## src/rtl/gin_pkg.sv

```systemverilog
// Shared GIN/GON bus definitions.
// Default bus geometry and the {enable, tag, value} packet field positions
// used by both the multicast (GIN) and the gather (GON) buses.
package gin_pkg;

  localparam int GIN_MASTER_NUMS = 14;
  localparam int GIN_ID_LEN      = 5;
  localparam int GIN_VALUE_LEN   = 32;

  // Packet layout for the default geometry: {enable, tag, value}
  localparam int ENABLE_BIT = GIN_VALUE_LEN + GIN_ID_LEN;
  localparam int TAG_MSB    = ENABLE_BIT - 1;
  localparam int TAG_LSB    = GIN_VALUE_LEN;
  localparam int VALUE_MSB  = GIN_VALUE_LEN - 1;
  localparam int VALUE_LSB  = 0;

  // Enable-bit position for a non-default geometry.
  function automatic int gin_enable_bit(input int id_len, input int value_len);
    return value_len + id_len;
  endfunction

endpackage

```

## src/rtl/gon_rr_arbiter.sv

```systemverilog
// Round-robin arbiter for the GON gather bus.
// Combinational grant: first requester at or after rr_ptr, wrapping mod N.
// rr_ptr moves to one past the winner only when a grant is made and committed.
//  clk, rst      clock, async active-low reset (rr_ptr -> 0)
//  req[N]        requests
//  en            grant allowed this cycle
//  advance       commit the grant (move rr_ptr)
//  grant[N]      one-hot grant, zero when no grant
//  grant_idx     index of the winning requester
module gon_rr_arbiter #(
  parameter int N = 14,
  localparam int IW = (N > 1) ? $clog2(N) : 1
) (
  input  logic          clk,
  input  logic          rst,
  input  logic [N-1:0]  req,
  input  logic          en,
  input  logic          advance,
  output logic [N-1:0]  grant,
  output logic [IW-1:0] grant_idx
);

  logic [IW-1:0] rr_ptr;
  logic [IW-1:0] cand;
  logic [IW-1:0] nxt_ptr;
  logic          found;

  // (p + o) mod N without relying on N being a power of two
  function automatic logic [IW-1:0] wrap_add(input logic [IW-1:0] p, input int o);
    int t;
    t = int'(p) + o;
    if (t >= N) t = t - N;
    return IW'(t);
  endfunction

  always_comb begin
    found     = 1'b0;
    grant_idx = '0;
    grant     = '0;
    cand      = '0;
    for (int o = 0; o < N; o++) begin
      cand = wrap_add(rr_ptr, o);
      if (!found && req[cand]) begin
        found     = 1'b1;
        grant_idx = cand;
      end
    end
    if (en && found) grant[grant_idx] = 1'b1;
  end

  assign nxt_ptr = (grant_idx == IW'(N - 1)) ? '0 : grant_idx + IW'(1);

  // Idle cycles leave the pointer alone so fairness counts grants, not time.
  always_ff @(posedge clk or negedge rst) begin
    if (!rst)                         rr_ptr <= '0;
    else if (advance && en && found)  rr_ptr <= nxt_ptr;
  end

endmodule

```

## src/rtl/gon_gather_bus.sv

```systemverilog
// GON gather bus: collects results from one row of PEs and forwards one
// tagged word per cycle toward the GON root through a registered
// valid/ready output stage. Each slot's tag comes from a scan-loaded ID.
//  clk, rst              clock, async active-low reset
//  pe_valid/pe_data      per-slot result requests (slot i = [i*VALUE_LEN +: VALUE_LEN])
//  pe_ready              one-hot grant; the granted word is taken this cycle
//  out_enable_tag_value  {enable, tag, value}, enable is the MSB
//  out_ready             downstream accepts the output word
//  set_id/id_scan_in     ID scan shift enable and chain input
//  id_scan_out           chain output (last slot's ID), feeds the next bus
module gon_gather_bus
  import gin_pkg::*;
#(
  parameter int MASTER_NUMS = GIN_MASTER_NUMS,
  parameter int ID_LEN      = GIN_ID_LEN,
  parameter int VALUE_LEN   = GIN_VALUE_LEN,
  parameter int MA_Y        = 0
) (
  input  logic                             clk,
  input  logic                             rst,
  input  logic [MASTER_NUMS-1:0]           pe_valid,
  input  logic [MASTER_NUMS*VALUE_LEN-1:0] pe_data,
  output logic [MASTER_NUMS-1:0]           pe_ready,
  output logic [ID_LEN+VALUE_LEN:0]        out_enable_tag_value,
  input  logic                             out_ready,
  input  logic                             set_id,
  input  logic [ID_LEN-1:0]                id_scan_in,
  output logic [ID_LEN-1:0]                id_scan_out
);

  localparam int EN_BIT = gin_enable_bit(ID_LEN, VALUE_LEN);
  localparam int PKT_W  = EN_BIT + 1;
  localparam int IW     = (MASTER_NUMS > 1) ? $clog2(MASTER_NUMS) : 1;

  logic [MASTER_NUMS-1:0][ID_LEN-1:0]    id_reg;
  logic [MASTER_NUMS-1:0][VALUE_LEN-1:0] pe_words;
  logic [PKT_W-1:0]                      out_q;
  logic [IW-1:0]                         grant_idx;
  logic                                  slot_free;
  logic                                  arb_en;
  logic                                  grant_any;

  assign pe_words = pe_data;

  // Output slot can take a word if empty or being drained this edge.
  // rst in the enable keeps pe_ready low while reset is held.
  assign slot_free = !out_q[EN_BIT] || out_ready;
  assign arb_en    = rst && !set_id && slot_free;

  gon_rr_arbiter #(.N(MASTER_NUMS)) u_arb (
    .clk       (clk),
    .rst       (rst),
    .req       (pe_valid),
    .en        (arb_en),
    .advance   (1'b1),
    .grant     (pe_ready),
    .grant_idx (grant_idx)
  );

  assign grant_any = |pe_ready;

  // ID scan chain: slot 0 is nearest the input, last slot drives the output.
  always_ff @(posedge clk or negedge rst) begin
    if (!rst) begin
      id_reg <= '0;
    end else if (set_id) begin
      id_reg[0] <= id_scan_in;
      for (int i = 1; i < MASTER_NUMS; i++) id_reg[i] <= id_reg[i-1];
    end
  end

  assign id_scan_out = id_reg[MASTER_NUMS-1];

  // Output stage: refill on grant, otherwise drop enable when drained and
  // keep tag/value as they were.
  always_ff @(posedge clk or negedge rst) begin
    if (!rst)               out_q         <= '0;
    else if (grant_any)     out_q         <= {1'b1, id_reg[grant_idx], pe_words[grant_idx]};
    else if (out_ready)     out_q[EN_BIT] <= 1'b0;
  end

  assign out_enable_tag_value = out_q;

  a_onehot_grant: assert property (@(posedge clk) disable iff (!rst) $onehot0(pe_ready))
    else $error("gon_gather_bus row %0d: pe_ready not one-hot", MA_Y);

  a_no_grant_in_scan: assert property (@(posedge clk) disable iff (!rst) !(set_id && grant_any))
    else $error("gon_gather_bus row %0d: grant during ID scan", MA_Y);

endmodule
```

## config.mk

```make
export PLATFORM = asap7
export DESIGN_NAME = gon_gather_bus
export DESIGN_NICKNAME = d
export VERILOG_FILES = /design/src/rtl/gin_pkg.sv /design/src/rtl/gon_rr_arbiter.sv /design/src/rtl/gon_gather_bus.sv
export SDC_FILE = /design/constraint.sdc
export NUM_CORES = 1
export LEC_CHECK = 0
export BUFFER_PORTS_ARGS = -buffer_cell BUFx2_ASAP7_75t_R
export CAP_MARGIN = 10
export CELL_PAD_IN_SITES_DETAIL_PLACEMENT = 0
export CELL_PAD_IN_SITES_GLOBAL_PLACEMENT = 1
export CORE_ASPECT_RATIO = 1.5
export CORE_UTILIZATION = 35
export CORNER = TC
export CTS_CLUSTER_DIAMETER = 40
export CTS_CLUSTER_SIZE = 30
export DETAILED_ROUTE_END_ITERATION = 12
export GPL_ROUTABILITY_DRIVEN = 0
export MAX_ROUTING_LAYER = M5
export PLACE_DENSITY = 0.77
export RECOVER_POWER = 25
export SLEW_MARGIN = 5
export SYNTH_ARGS = -nofsm -noshare
export SYNTH_HDL_FRONTEND = slang
export SYNTH_SLANG_ARGS = --single-unit
```

## constraint.sdc

```tcl
# times in ps, capacitances in fF
create_clock -name clk -period 1070 [get_ports clk]
set_input_delay 53.5 -clock clk [delete_from_list [all_inputs] [get_ports clk]]
set_output_delay 53.5 -clock clk [all_outputs]
set_load 0.5 [all_outputs]
```

Word level (Yosys, flattened, before mapping)
Cells that the tools add are included.
{"block": "word_totals", "regBits": 112, "in_bits": 471, "output_inout_bits": 57, "word_cells": 191}
{"block": "op_classes", "add_sub_neg": 28, "n_lt_le_gt_ge": 30, "eq_ne": 1, "muxes": 80, "reduce_logical": 35}
{"cell": "$bmux 32 s4", "n": 1}
{"cell": "$mux 4", "n": 29}
{"cell": "$lt 4x5->1 const B", "n": 15}
{"cell": "$ge 5x4->1 const B", "n": 13}
{"cell": "$bmux 1 s4", "n": 14}
{"cell": "$sub 4x2->4 const B", "n": 13}
{"cell": "$mux 32", "n": 1}
{"cell": "$mux 1", "n": 31}
{"cell": "$add 4x4->5 const B", "n": 6}
{"cell": "$add 4x3->5 const B", "n": 4}
{"cell": "$bmux 5 s4", "n": 1}
{"cell": "$logic_and 1x1->1", "n": 17}
{"cell": "$logic_not 1->1", "n": 15}
{"cell": "$mux 14", "n": 1}
{"cell": "$reduce_or 14->1", "n": 1}
{"cell": "$add 4x2->5 const B", "n": 2}
{"cell": "$add 4x1->5 const B", "n": 1}
{"cell": "$mux 5", "n": 1}
{"cell": "$add 4x1->4 const B", "n": 1}
{"cell": "$demux 1 s4", "n": 1}
{"cell": "$eq 4x4->1 const B", "n": 1}
{"cell": "$ge 4x1->1 const B", "n": 1}
{"cell": "$ge 4x4->1 const B", "n": 1}
{"cell": "$sub 4x4->4 const B", "n": 1}
{"cell": "2 further kinds", "n": 2}

Logic depth before layout (Yosys ltp)
Gate-level depths: netlist (run 1).
{"block": "logic_depth", "word_depth": 51, "ltp_mapped": 18, "ltp_nobuf": 12}

Hierarchy
A second synthesis (run 1) with hierarchy kept.
{"block": "hier_totals", "hier_cells": 1800, "hier_area_um2": 202.837}
{"module": "gon_gather_bus", "n_inst": 1, "cells_each": 1297, "area_each_um2": 148.439, "seq_area_each_um2": 40.941}
{"module": "gon_rr_arbiter", "n_inst": 1, "cells_each": 503, "area_each_um2": 54.398, "seq_area_each_um2": 1.516}

Least setup slack after synthesis (run 1)
OpenSTA, ideal clock, no wires.
{"block": "synth_path", "path_type": "flip-flop to flip-flop", "from": "register u_arb.rr_ptr[0]", "to": "register out_q[0] (netlist: out_enable_tag_value[0])", "setup_ps": 19.0, "arrival_ps": 586.6, "required_ps": 1051.0, "setup_slack_ps": 464.4, "path_stages_with_launch": 18, "n_path_buf": 5, "period_less_slack_ps": 605.6, "cell_sequence": "DFFASRHQNx1 -> INVx2 -> BUFx3 -> BUFx6f -> OA31x2 -> AND3x1 -> OA31x2 -> AO32x1 -> BUFx2 -> AND3x4 -> AND4x1 -> AOI221x1 -> NAND3x1 -> BUFx3 -> BUFx2 -> AO21x1 -> AO222x2 -> OA31x2"}
{"block": "synth_between", "elab_chain_len": 50, "word_cells_on_any_way": 147, "classes_between": "add/sub (27); order compare (16); mux (75); reduce/logical (29)"}
{"element": "start: declaration", "line_no": "gon_rr_arbiter.sv:23", "rtl": "logic [IW-1:0] rr_ptr;"}
{"element": "start signal: assignment", "line_no": "gon_rr_arbiter.sv:56", "rtl": "else if (advance && en && found) rr_ptr <= nxt_ptr;"}
{"element": "parallel branches: the longest is 50 deep, another holds $add 4x1->5"}
{"element": "end signal: assignment", "line_no": "gon_gather_bus.sv:78", "rtl": "else if (grant_any) out_q <= {1'b1, id_reg[grant_idx], pe_words[grant_idx]};"}
{"element": "end: declaration", "line_no": "gon_gather_bus.sv:37", "rtl": "logic [PKT_W-1:0] out_q;"}
Several ways; the timed one is not identified. The select of a mux whose other input is x is not followed.
A chain may end at the register's enable or synchronous reset.

Worst setup path in the final report (run 1)
{"block": "layout_path", "from": "register u_arb.rr_ptr[3]", "to": "output pe_ready[6]"}
{"block": "layout_between", "elab_chain_len": 49, "word_cells_on_any_way": 144, "classes_between": "add/sub (27); order compare (16); mux (73); reduce/logical (28)"}
{"element": "parallel branches: the longest is 48 deep, another holds $add 4x1->5"}
{"element": "$mux 14 *", "line_no": "gon_rr_arbiter.sv:48", "rtl": "if (en && found) grant[grant_idx] = 1'b1;"}
{"element": "end: declaration", "line_no": "gon_gather_bus.sv:23", "rtl": "output logic [MASTER_NUMS-1:0] pe_ready,"}
Every way passes the cells marked *. The select of a mux whose other input is x is not followed.

==> impl_metrics.csv, run 1 <==
group,metric,value,unit
layout,multi_input_area,139.3,sq um
setup_path,required,1017,ps
timing,setup_violations,0,
synthesis,yosysTopAreaCell,"DFFASRHQNx1",
clock_tree,clk_pin_slew,26,ps
floorplan,die-height,31.46,um
timing,relSlewSlack,-75.48,%
grt,grt_max_degree,214,
floorplan,ios,528,
floorplan,start_util,35.44,%
synthesis,syn_area,202.5,sq um
setup_path,cpMaxStageDelayCell,"DFFASRHQNx1",
synthesis,synth_common_cells,"AO21x1 (285), AND4x1 (242), BUFx2 (164), NAND2x1 (158), INVx1 (114)",
drt,drc,0,
drt,routed_wirelength,8496,um
setup_path,reg2reg_depth,14,
timing,fmax,1.065,GHz
setup_path,worstSetupPathDepth,12,
layout,nets,2663,
setup_path,crit_type,"flop to primary output",
synthesis,synth.avg_cell_area,0.1184,sq um
layout,syn_to_final_growth,20.39,%
timing,finalHoldViolCount,0,
synthesis,synth-seq-cells,112,
grt,grt_pass1_wl,11760,um
clock_tree,numCtsBuffers,9,
layout,drive_above_1_share,40.65,%
timing,period_minus_slack,939.2,ps
drt,wl_m4,1202,um
grt,gr-total-overflow,0,
drt,wl_m3,4090,um
hold_path,hold_depth,2,
synthesis,synth_warnings,1,
floorplan,die_x,21.64,um
synthesis,post-synth-top-count-cell,"AO21x1",
status,violations,"capacitance limit, slew limit",
hold_path,hold_path_class,"input pin to flop",
synthesis,yosysUniqueCellTypes,48,
floorplan,core.rowCount,108,
setup_path,rr_startpoint,"u_arb.rr_ptr[3]",
floorplan,core_area,571.6,sq um
clock_tree,clk_root_buffer_cell,"BUFx8",
status,status,"finished with violations",
timing,tns,0,ps
setup_path,crit_chain,"INVx2 -> OR3x1 -> NAND2x1 -> AND3x1 -> AOI221x1 -> AOI211x1 -> AND2x2 -> OA211x2 -> OR4x1 -> NOR2x1 -> AND4x1 -> BUFx2",
setup_path,rrSetupSlack,132,ps
drt,wirelength_m2,2674,um
setup_path,cp_max_fo,22,
setup_path,path_delay_family,"simple AND/OR/NAND/NOR gates",
drt,avgRoutedWirePerCell,3.521,um
place,io_buffers,527,
setup_path,arrival,886,ps
layout,largest_reg_flops,65,
synthesis,yosysSeqAreaShare,20.96,%
timing,worst_slew_pin_slew,561.5,ps
layout,antenna_cells_inserted,0,
place,hpwl,6400,um
drt,drt_iter0_drc,803,
floorplan,die_area,680.9,sq um
hold_path,whs_endpoint,"id_reg[2]",
clock_tree,clock_latency,62,ps
setup_path,startpoint_type,"flop",
timing,period_share,87.77,%
clock_tree,clkSinkCount,112,
drt,ant_nets,0,
clock_tree,cts_setup_buffers,0,
timing,skew,4.898,ps
clock_tree,clockBufferDepth,2,
clock_tree,cts-resized-gates,0,
timing,rsz0062_at_grt,"false",
layout,fill_cells,3061,
setup_path,end_kind,"primary output",
synthesis,ys_top_cells_by_area,"DFFASRHQNx1 (21%), AO21x1 (12%), AND4x1 (12%)",
synthesis,synthFlopType,"DFFASRHQNx1",
synthesis,yosysTopAreaCellShare,20.96,%
clock_tree,tritoncts,"built",
setup_path,critical_path_buf_inv_count,2,
layout,seqCellArea,42.46,sq um
hold_path,min_from,"id_scan_in[2]",
grt,grt_pass1_vias,18560,
run,drv_cap,1,
clock_tree,hold_buffers,2,
timing,drv_slew,222,
synthesis,synthCells,1711,
grt,grt_usage,18.57,%
drt,num_vias,21120,
drt,vias_per_cell,8.753,
clock_tree,htree_levels,3,
synthesis,async_flop_share,100.0,%
setup_path,critPathMaxStageDelay,150,ps
setup_path,rr_endpoint,"out_enable_tag_value[29]",
drt,firstDrtPassIters,4,
[layer usage]
metal | global-route usage, % | vias up | share of wire (%)
M1 | - | 7379 | -
M2 | 29.52 | 11410 | 31
M7 | - | - | 0
M5 | 5.281 | 0 | 6.2
M3 | 29.22 | 1940 | 48
M6 | - | 0 | 0
M4 | 5.637 | 393 | 14
[cell type report]
class / instances / area share, %
Inverter: 117 / 2.117
Tie cell: 112 / 2.009
Multi-Input combinational cell: 1279 / 57.14
Clock buffer: 9 / 0.6457
Tap cell: 216 / 2.583
Clock inverter: 7 / 0.8849
Timing Repair Buffer: 561 / 17.21
Sequential cell: 112 / 17.41
[how the worst max path moves through the flow]
stage | from | endpoint | slack [ps]
2_1_floorplan | u_arb.rr_ptr[0] | out_enable_tag_value[0] | 464
3_3_place_gp | u_arb.rr_ptr[3] | out_enable_tag_value[11] | 187
3_5_place_dp | u_arb.rr_ptr[3] | out_enable_tag_value[26] | 172
4_1_cts | u_arb.rr_ptr[3] | pe_ready[1] | 140
5_1_grt | u_arb.rr_ptr[3] | pe_ready[6] | 117
6_report | u_arb.rr_ptr[3] | pe_ready[6] | 131
[through the flow]
step	hold WS, ps	cell area [sq um]	std cells	util (%)	worst slack (ps)
after CTS	2.623	243.9	2413	42.68	139.8
final	6.396	243.9	2413	42.66	130.8
after floorplan	32.34	207.4	1822	-	464.4
after global placement	49.02	240.1	2395	42.00	187.5
after detailed placement	48.75	240.1	2395	42.00	172.2
after global routing	3.236	243.9	2413	42.66	117.4
[kinds of logic (layout without fill, tap and decap cells)]
logic type                 Yosys count  count (layout)  synth area share (%)
DFF                                112             112                 20.96
AOI/OAI and AO/OA                  665             665                 39.33
and+or+nand+nor                    605             605                 28.75
adders and majority gates            1               1               0.06479
xor gates and xnor gates             8               8                0.6335
other                                1             112               0.02160
buffers and inverters              319             694                 10.24
[placed cells by master, fill, tap and decap left out, types with 22 or more instances in the layout]
cell and n:
INVx1 114, AO32x1 42, NAND2x1 158, AO221x1 44, DFFASRHQNx1 112, OA21x2 96, AND3x1 65, OA31x2 45
BUFx3 24, AND4x1 242, TIEHIx1 112, BUFx2 529, AO222x2 37, AO21x1 284, NOR2x1 25, AND2x2 55
OA211x2 22
Power of run 1 is left out: the tool's default activity adds up to more than one toggle a clock period on the data nets, which glitch-free logic cannot reach.
==> run 2, diff against run 1 <==
==> constraint.sdc (replaced) <==
# times in ps, capacitances in fF
create_clock -name clk -period 870 [get_ports clk]
set_input_delay 43.5 -clock clk [delete_from_list [all_inputs] [get_ports clk]]
set_output_delay 43.5 -clock clk [all_outputs]
set_load 0.5 [all_outputs]
==> impl_metrics.csv, run 2 (synthesis results as in run 1) <==
group,metric,value,unit
layout,final_cell_mix,"BUFx2 (535), AO21x1 (284), AND4x1 (242), NAND2x1 (158), INVx1 (113)",
setup_path,rrSetupSlack,27,ps
clock_tree,clk_pin_slew,24,ps
layout,drive_above_1_share,41.03,%
timing,drv_slew,0,
setup_path,crit_type,"flop to primary output",
place,io_buffers,527,
layout,nets,2674,
clock_tree,tritoncts,"built",
setup_path,cpMaxStageDelayCell,"DFFASRHQNx1",
floorplan,die-height,31.46,um
place,dpl-instance-area,240.6,sq um
timing,hold_ws,12.22,ps
setup_path,path_delay_family,"simple AND/OR/NAND/NOR gates",
timing,setup_violations,0,
timing,period_minus_slack,846.3,ps
setup_path,critPathMaxStageDelay,71,ps
timing,period_share,97.28,%
run,drv_cap,0,
timing,finalHoldViolCount,0,
timing,tns,0,ps
drt,dr.max_layer_used,"M5",
setup_path,arrival,803,ps
drt,firstDrtPassIters,6,
timing,relSlewSlack,0.8995,%
clock_tree,clock_latency,63,ps
drt,avgRoutedWirePerCell,3.480,um
setup_path,crit_chain,"BUFx3 -> AND2x2 -> AOI21x1 -> AND2x2 -> AO221x1 -> AOI221x1 -> OR4x1 -> OR3x1 -> OA22x2 -> NAND3x1 -> BUFx6f -> AND4x1 -> BUFx2",
drt,num_vias,20990,
drt,wirelength_m2,2724,um
layout,antenna_cells_inserted,0,
drt,ant_nets,0,
floorplan,core_area,571.6,sq um
clock_tree,clockBufferDepth,2,
layout,final_area,244.9,sq um
layout,syn_to_final_growth,20.92,%
drt,drc,0,
clock_tree,htree_levels,3,
clock_tree,clk_root_buffer_cell,"BUFx8",
timing,fmax,1.182,GHz
grt,grt_max_degree,120,
setup_path,critical_path_buf_inv_count,3,
setup_path,end_kind,"primary output",
timing,worst_slew_pin_slew,317.1,ps
setup_path,required,827,ps
place,hpwl,6484,um
drt,routed_wirelength,8436,um
clock_tree,clkSinkCount,112,
drt,wl_m4,1137,um
setup_path,path_common_cell,"AND2x2",
floorplan,start_util,35.44,%
grt,grt_pass1_wl,11740,um
setup_path,cp_max_fo,78,
drt,vias_per_cell,8.657,
layout,largest_reg_flops,65,
grt,gr-total-overflow,0,
status,status,"finished, final reports clean",
drt,wl_m3,3977,um
grt,grt_usage,18.54,%
clock_tree,numCtsBuffers,9,
drt,drt_iter0_drc,666,
floorplan,core.rowCount,108,
timing,skew,6.253,ps
clock_tree,cts_setup_buffers,0,
layout,final_common_cell,"BUFx2",
hold_path,hold_path_class,"input pin to async pin",
floorplan,ios,528,
timing,rsz0062_at_grt,"false",
grt,grt_pass1_vias,18460,
setup_path,startpoint_type,"flop",
floorplan,die_x,21.64,um
floorplan,die_area,680.9,sq um
[run 2: cell count changes in the layout (fill, tap and decap cells not counted), sizes merged]
| cell | previous run | this run |
|---|---|---|
| BUF | 570 | 581 |
| CKINVDC | 6 | 4 |
| INV | 118 | 120 |
[run 2: path summary, 6_finish.rpt]
path | startpoint | end | cells after the start
setup / recovery | u_arb.rr_ptr[0] | pe_ready[6] | 13
hold / removal | rst | out_enable_tag_value[5] | 3
setup reg to reg | u_arb.rr_ptr[0] | out_enable_tag_value[9] | 14
hold reg to reg | id_reg[40] | id_reg[45] | 2
max in group asynchronous | rst | id_reg[6] | 4
min in group clk | id_scan_in[3] | id_reg[3] | 3
[run 2: worst reg2reg max path: stages, from the launching register on]
cell and delay [ps]:
DFFASRHQNx1 71, BUFx3 55, AND2x2 76, AOI21x1 41
AND2x2 36, AO221x1 29, AOI221x1 57, OR4x1 63
OR3x1 40, OA22x2 64, NAND3x1 71, BUFx6f 53
AO21x1 100, AO32x1 36, OA31x2 35
[run 2: area by class of cell]
cell class              count  area (sq um)
inverters                 117         5.190
clock inverters             7         1.677
clock buffers               9         1.575
fillers                  3095         326.7
flip-flops and latches    112         42.46
well taps                 216         6.299
repair buffers            572         43.42
multi-input cells        1279         139.4
tie cells                 112         4.899
[run 2: repair_timing]
action                                  CTS  global route
hold buffers                              7             0
endpoints found under the setup margin    0             8
hold endpoints to repair                  6             0
gates resized for setup                   0             3
[run 2: per-stage QoR]
stage / util, % / setup WS (ps) / std cells
6_report: 42.85 / 23.70 / 2424
5_1_grt: 42.85 / 6.405 / 2424
4_1_cts: 42.76 / 13.14 / 2422
3_5_place_dp: 42.10 / 72.46 / 2399
3_3_place_gp: 42.10 / 76.35 / 2399
2_1_floorplan: - / 264.4 / 1822
[run 2: layer usage]
metal / vias to the layer above / GRT usage (%)
M6: 0 / -
M4: 382 / 5.348
M7: - / -
M2: 11280 / 29.98
M1: 7401 / -
M5: 0 / 5.963
M3: 1920 / 28.44
Power of run 2 is left out for the same reason.
==> run 3, diff against run 2 <==
--- a/config.mk
+++ b/config.mk
@@ -10,6 +10,7 @@
 export CELL_PAD_IN_SITES_DETAIL_PLACEMENT = 0
 export CELL_PAD_IN_SITES_GLOBAL_PLACEMENT = 1
 export CORE_ASPECT_RATIO = 1.5
+export CORE_MARGIN = 1.5
 export CORE_UTILIZATION = 35
 export CORNER = TC
 export CTS_CLUSTER_DIAMETER = 40
==> constraint.sdc (replaced) <==
# times in ps, capacitances in fF
create_clock -name clk -period 808 [get_ports clk]
set_input_delay 40.4 -clock clk [delete_from_list [all_inputs] [get_ports clk]]
set_output_delay 40.4 -clock clk [all_outputs]
set_load 0.5 [all_outputs]
==> impl_metrics.csv, run 3 (synthesis results as in run 1) <==
group,metric,value,unit
layout,multi_input_area,139.5,sq um
place,place_ws,47.02,ps
clock_tree,clkSinkCount,112,
layout,nets,2685,
floorplan,die_area,735.0,sq um
drt,num_vias,21170,
place,dp.cells,2407,
grt,grt_usage,17.41,%
run,drv_cap,0,
setup_path,startpoint_type,"flop",
timing,setup_violations,0,
layout,drive_above_1_share,41.37,%
floorplan,ios,528,
status,violations,"slew limit",
timing,tns,0,ps
timing,hold_ws,11.79,ps
timing,fmax,1.252,GHz
drt,routed_wirelength,8684,um
clock_tree,numCtsBuffers,9,
timing,worst_slack,9.388,ps
grt,grt_max_degree,129,
status,status,"finished with violations",
layout,syn_to_final_growth,21.18,%
drt,drt_iter0_drc,715,
clock_tree,clock_latency,61,ps
drt,dr.max_layer_used,"M5",
setup_path,cp_max_fo,128,
timing,period_minus_slack,798.6,ps
drt,wl_m3,4045,um
floorplan,die-height,32.46,um
setup_path,arrival,843,ps
floorplan,core.rowCount,108,
layout,final_common_cell,"BUFx2",
drt,firstDrtPassIters,4,
place,io_buffers,527,
clock_tree,tritoncts,"built",
layout,seqCellArea,42.46,sq um
drt,ant_nets,0,
drt,wirelength_m2,2705,um
floorplan,die_x,22.64,um
timing,skew,4.910,ps
clock_tree,htree_levels,3,
grt,grt_pass1_wl,11900,um
timing,relSlewSlack,-5.869,%
layout,final_cells,2435,
timing,drv_slew,73,
setup_path,crit_type,"flop to flop",
drt,avgRoutedWirePerCell,3.566,um
hold_path,hold_path_class,"input pin to async pin",
layout,fill_cells,3051,
layout,largest_reg_flops,65,
timing,period_share,98.84,%
grt,grt_pass1_vias,18710,
clock_tree,clk_root_buffer_cell,"BUFx8",
drt,wl_m4,1251,um
setup_path,required,853,ps
timing,finalHoldViolCount,0,
clock_tree,clk_pin_slew,24,ps
layout,antenna_cells_inserted,0,
timing,rsz0062_at_grt,"false",
grt,gr-total-overflow,0,
setup_path,end_kind,"flop",
layout,final_cell_mix,"BUFx2 (537), AO21x1 (284), AND4x1 (242), NAND2x1 (157), INVx1 (114)",
drt,vias_per_cell,8.693,
place,hpwl,6757,um
drt,drc,0,
floorplan,start_util,35.44,%
timing,worst_slew_pin_slew,338.8,ps
floorplan,core_area,571.6,sq um
clock_tree,clockBufferDepth,2,
==> run 3: changes by cell type in the layout (fill, tap and decap cells not counted), sizes merged <==
cell and delta:
BUF +13, CKINVDC -2
==> run 3: final timing paths <==
path | start | endpoint | slack, ps | depth (start not counted)
setup / recovery | u_arb.rr_ptr[0] | out_enable_tag_value[31] | 9 | 14
hold / removal | rst | out_enable_tag_value[5] | 12 | 3
setup reg to reg | u_arb.rr_ptr[0] | out_enable_tag_value[31] | 9 | 14
hold reg to reg | u_arb.rr_ptr[1] | u_arb.rr_ptr[1] | 62 | 1
max in group asynchronous | rst | id_reg[39] | 518 | 4
min in group clk | id_scan_in[3] | id_reg[3] | 13 | 3
==> run 3: per-stage QoR <==
step | area (sq um) | utilization, %
after floorplan | 207.4 | -
after global placement | 241.6 | 42.26
after detailed placement | 241.6 | 42.26
after CTS | 245.1 | 42.89
after global routing | 245.5 | 42.94
final | 245.5 | 42.94
==> run 3: layer usage <==
metal | global-route usage [%] | vias to the layer above
M1 | - | 7423
M2 | 27.58 | 11300
M3 | 26.74 | 2040
M4 | 5.598 | 405
M5 | 5.600 | 0
M6 | - | 0
M7 | - | -
==> run 3: what timing repair did <==
item	CTS	global route
endpoints found under the setup margin	2	14
setup buffers	3	1
hold buffers	7	0
pin swaps	0	1
gates resized for setup	1	6
endpoints found under the hold margin	7	0
==> run 3: layout make-up <==
class	count	share of cell area, %
multi-input combinational	1279	56.83
timing repair buffer	583	18.09
sequential	112	17.30
tap	216	2.566
inverter	117	2.115
tie	112	1.996
clock buffer	11	0.7009
clock inverter	5	0.4039
==> run 3: critical path, cell delays in order, from the launching register on <==
cell	delay [ps]
DFFASRHQNx1	82
BUFx3	46
AND2x2	34
AO21x1	32
AO32x1	45
AO32x1	57
AO21x1	45
OR4x1	51
OR3x1	40
OA22x2	51
NAND3x1	38
BUFx10	42
AO21x1	48
AO32x1	34
OA31x2	32
Power of run 3 is left out for the same reason.
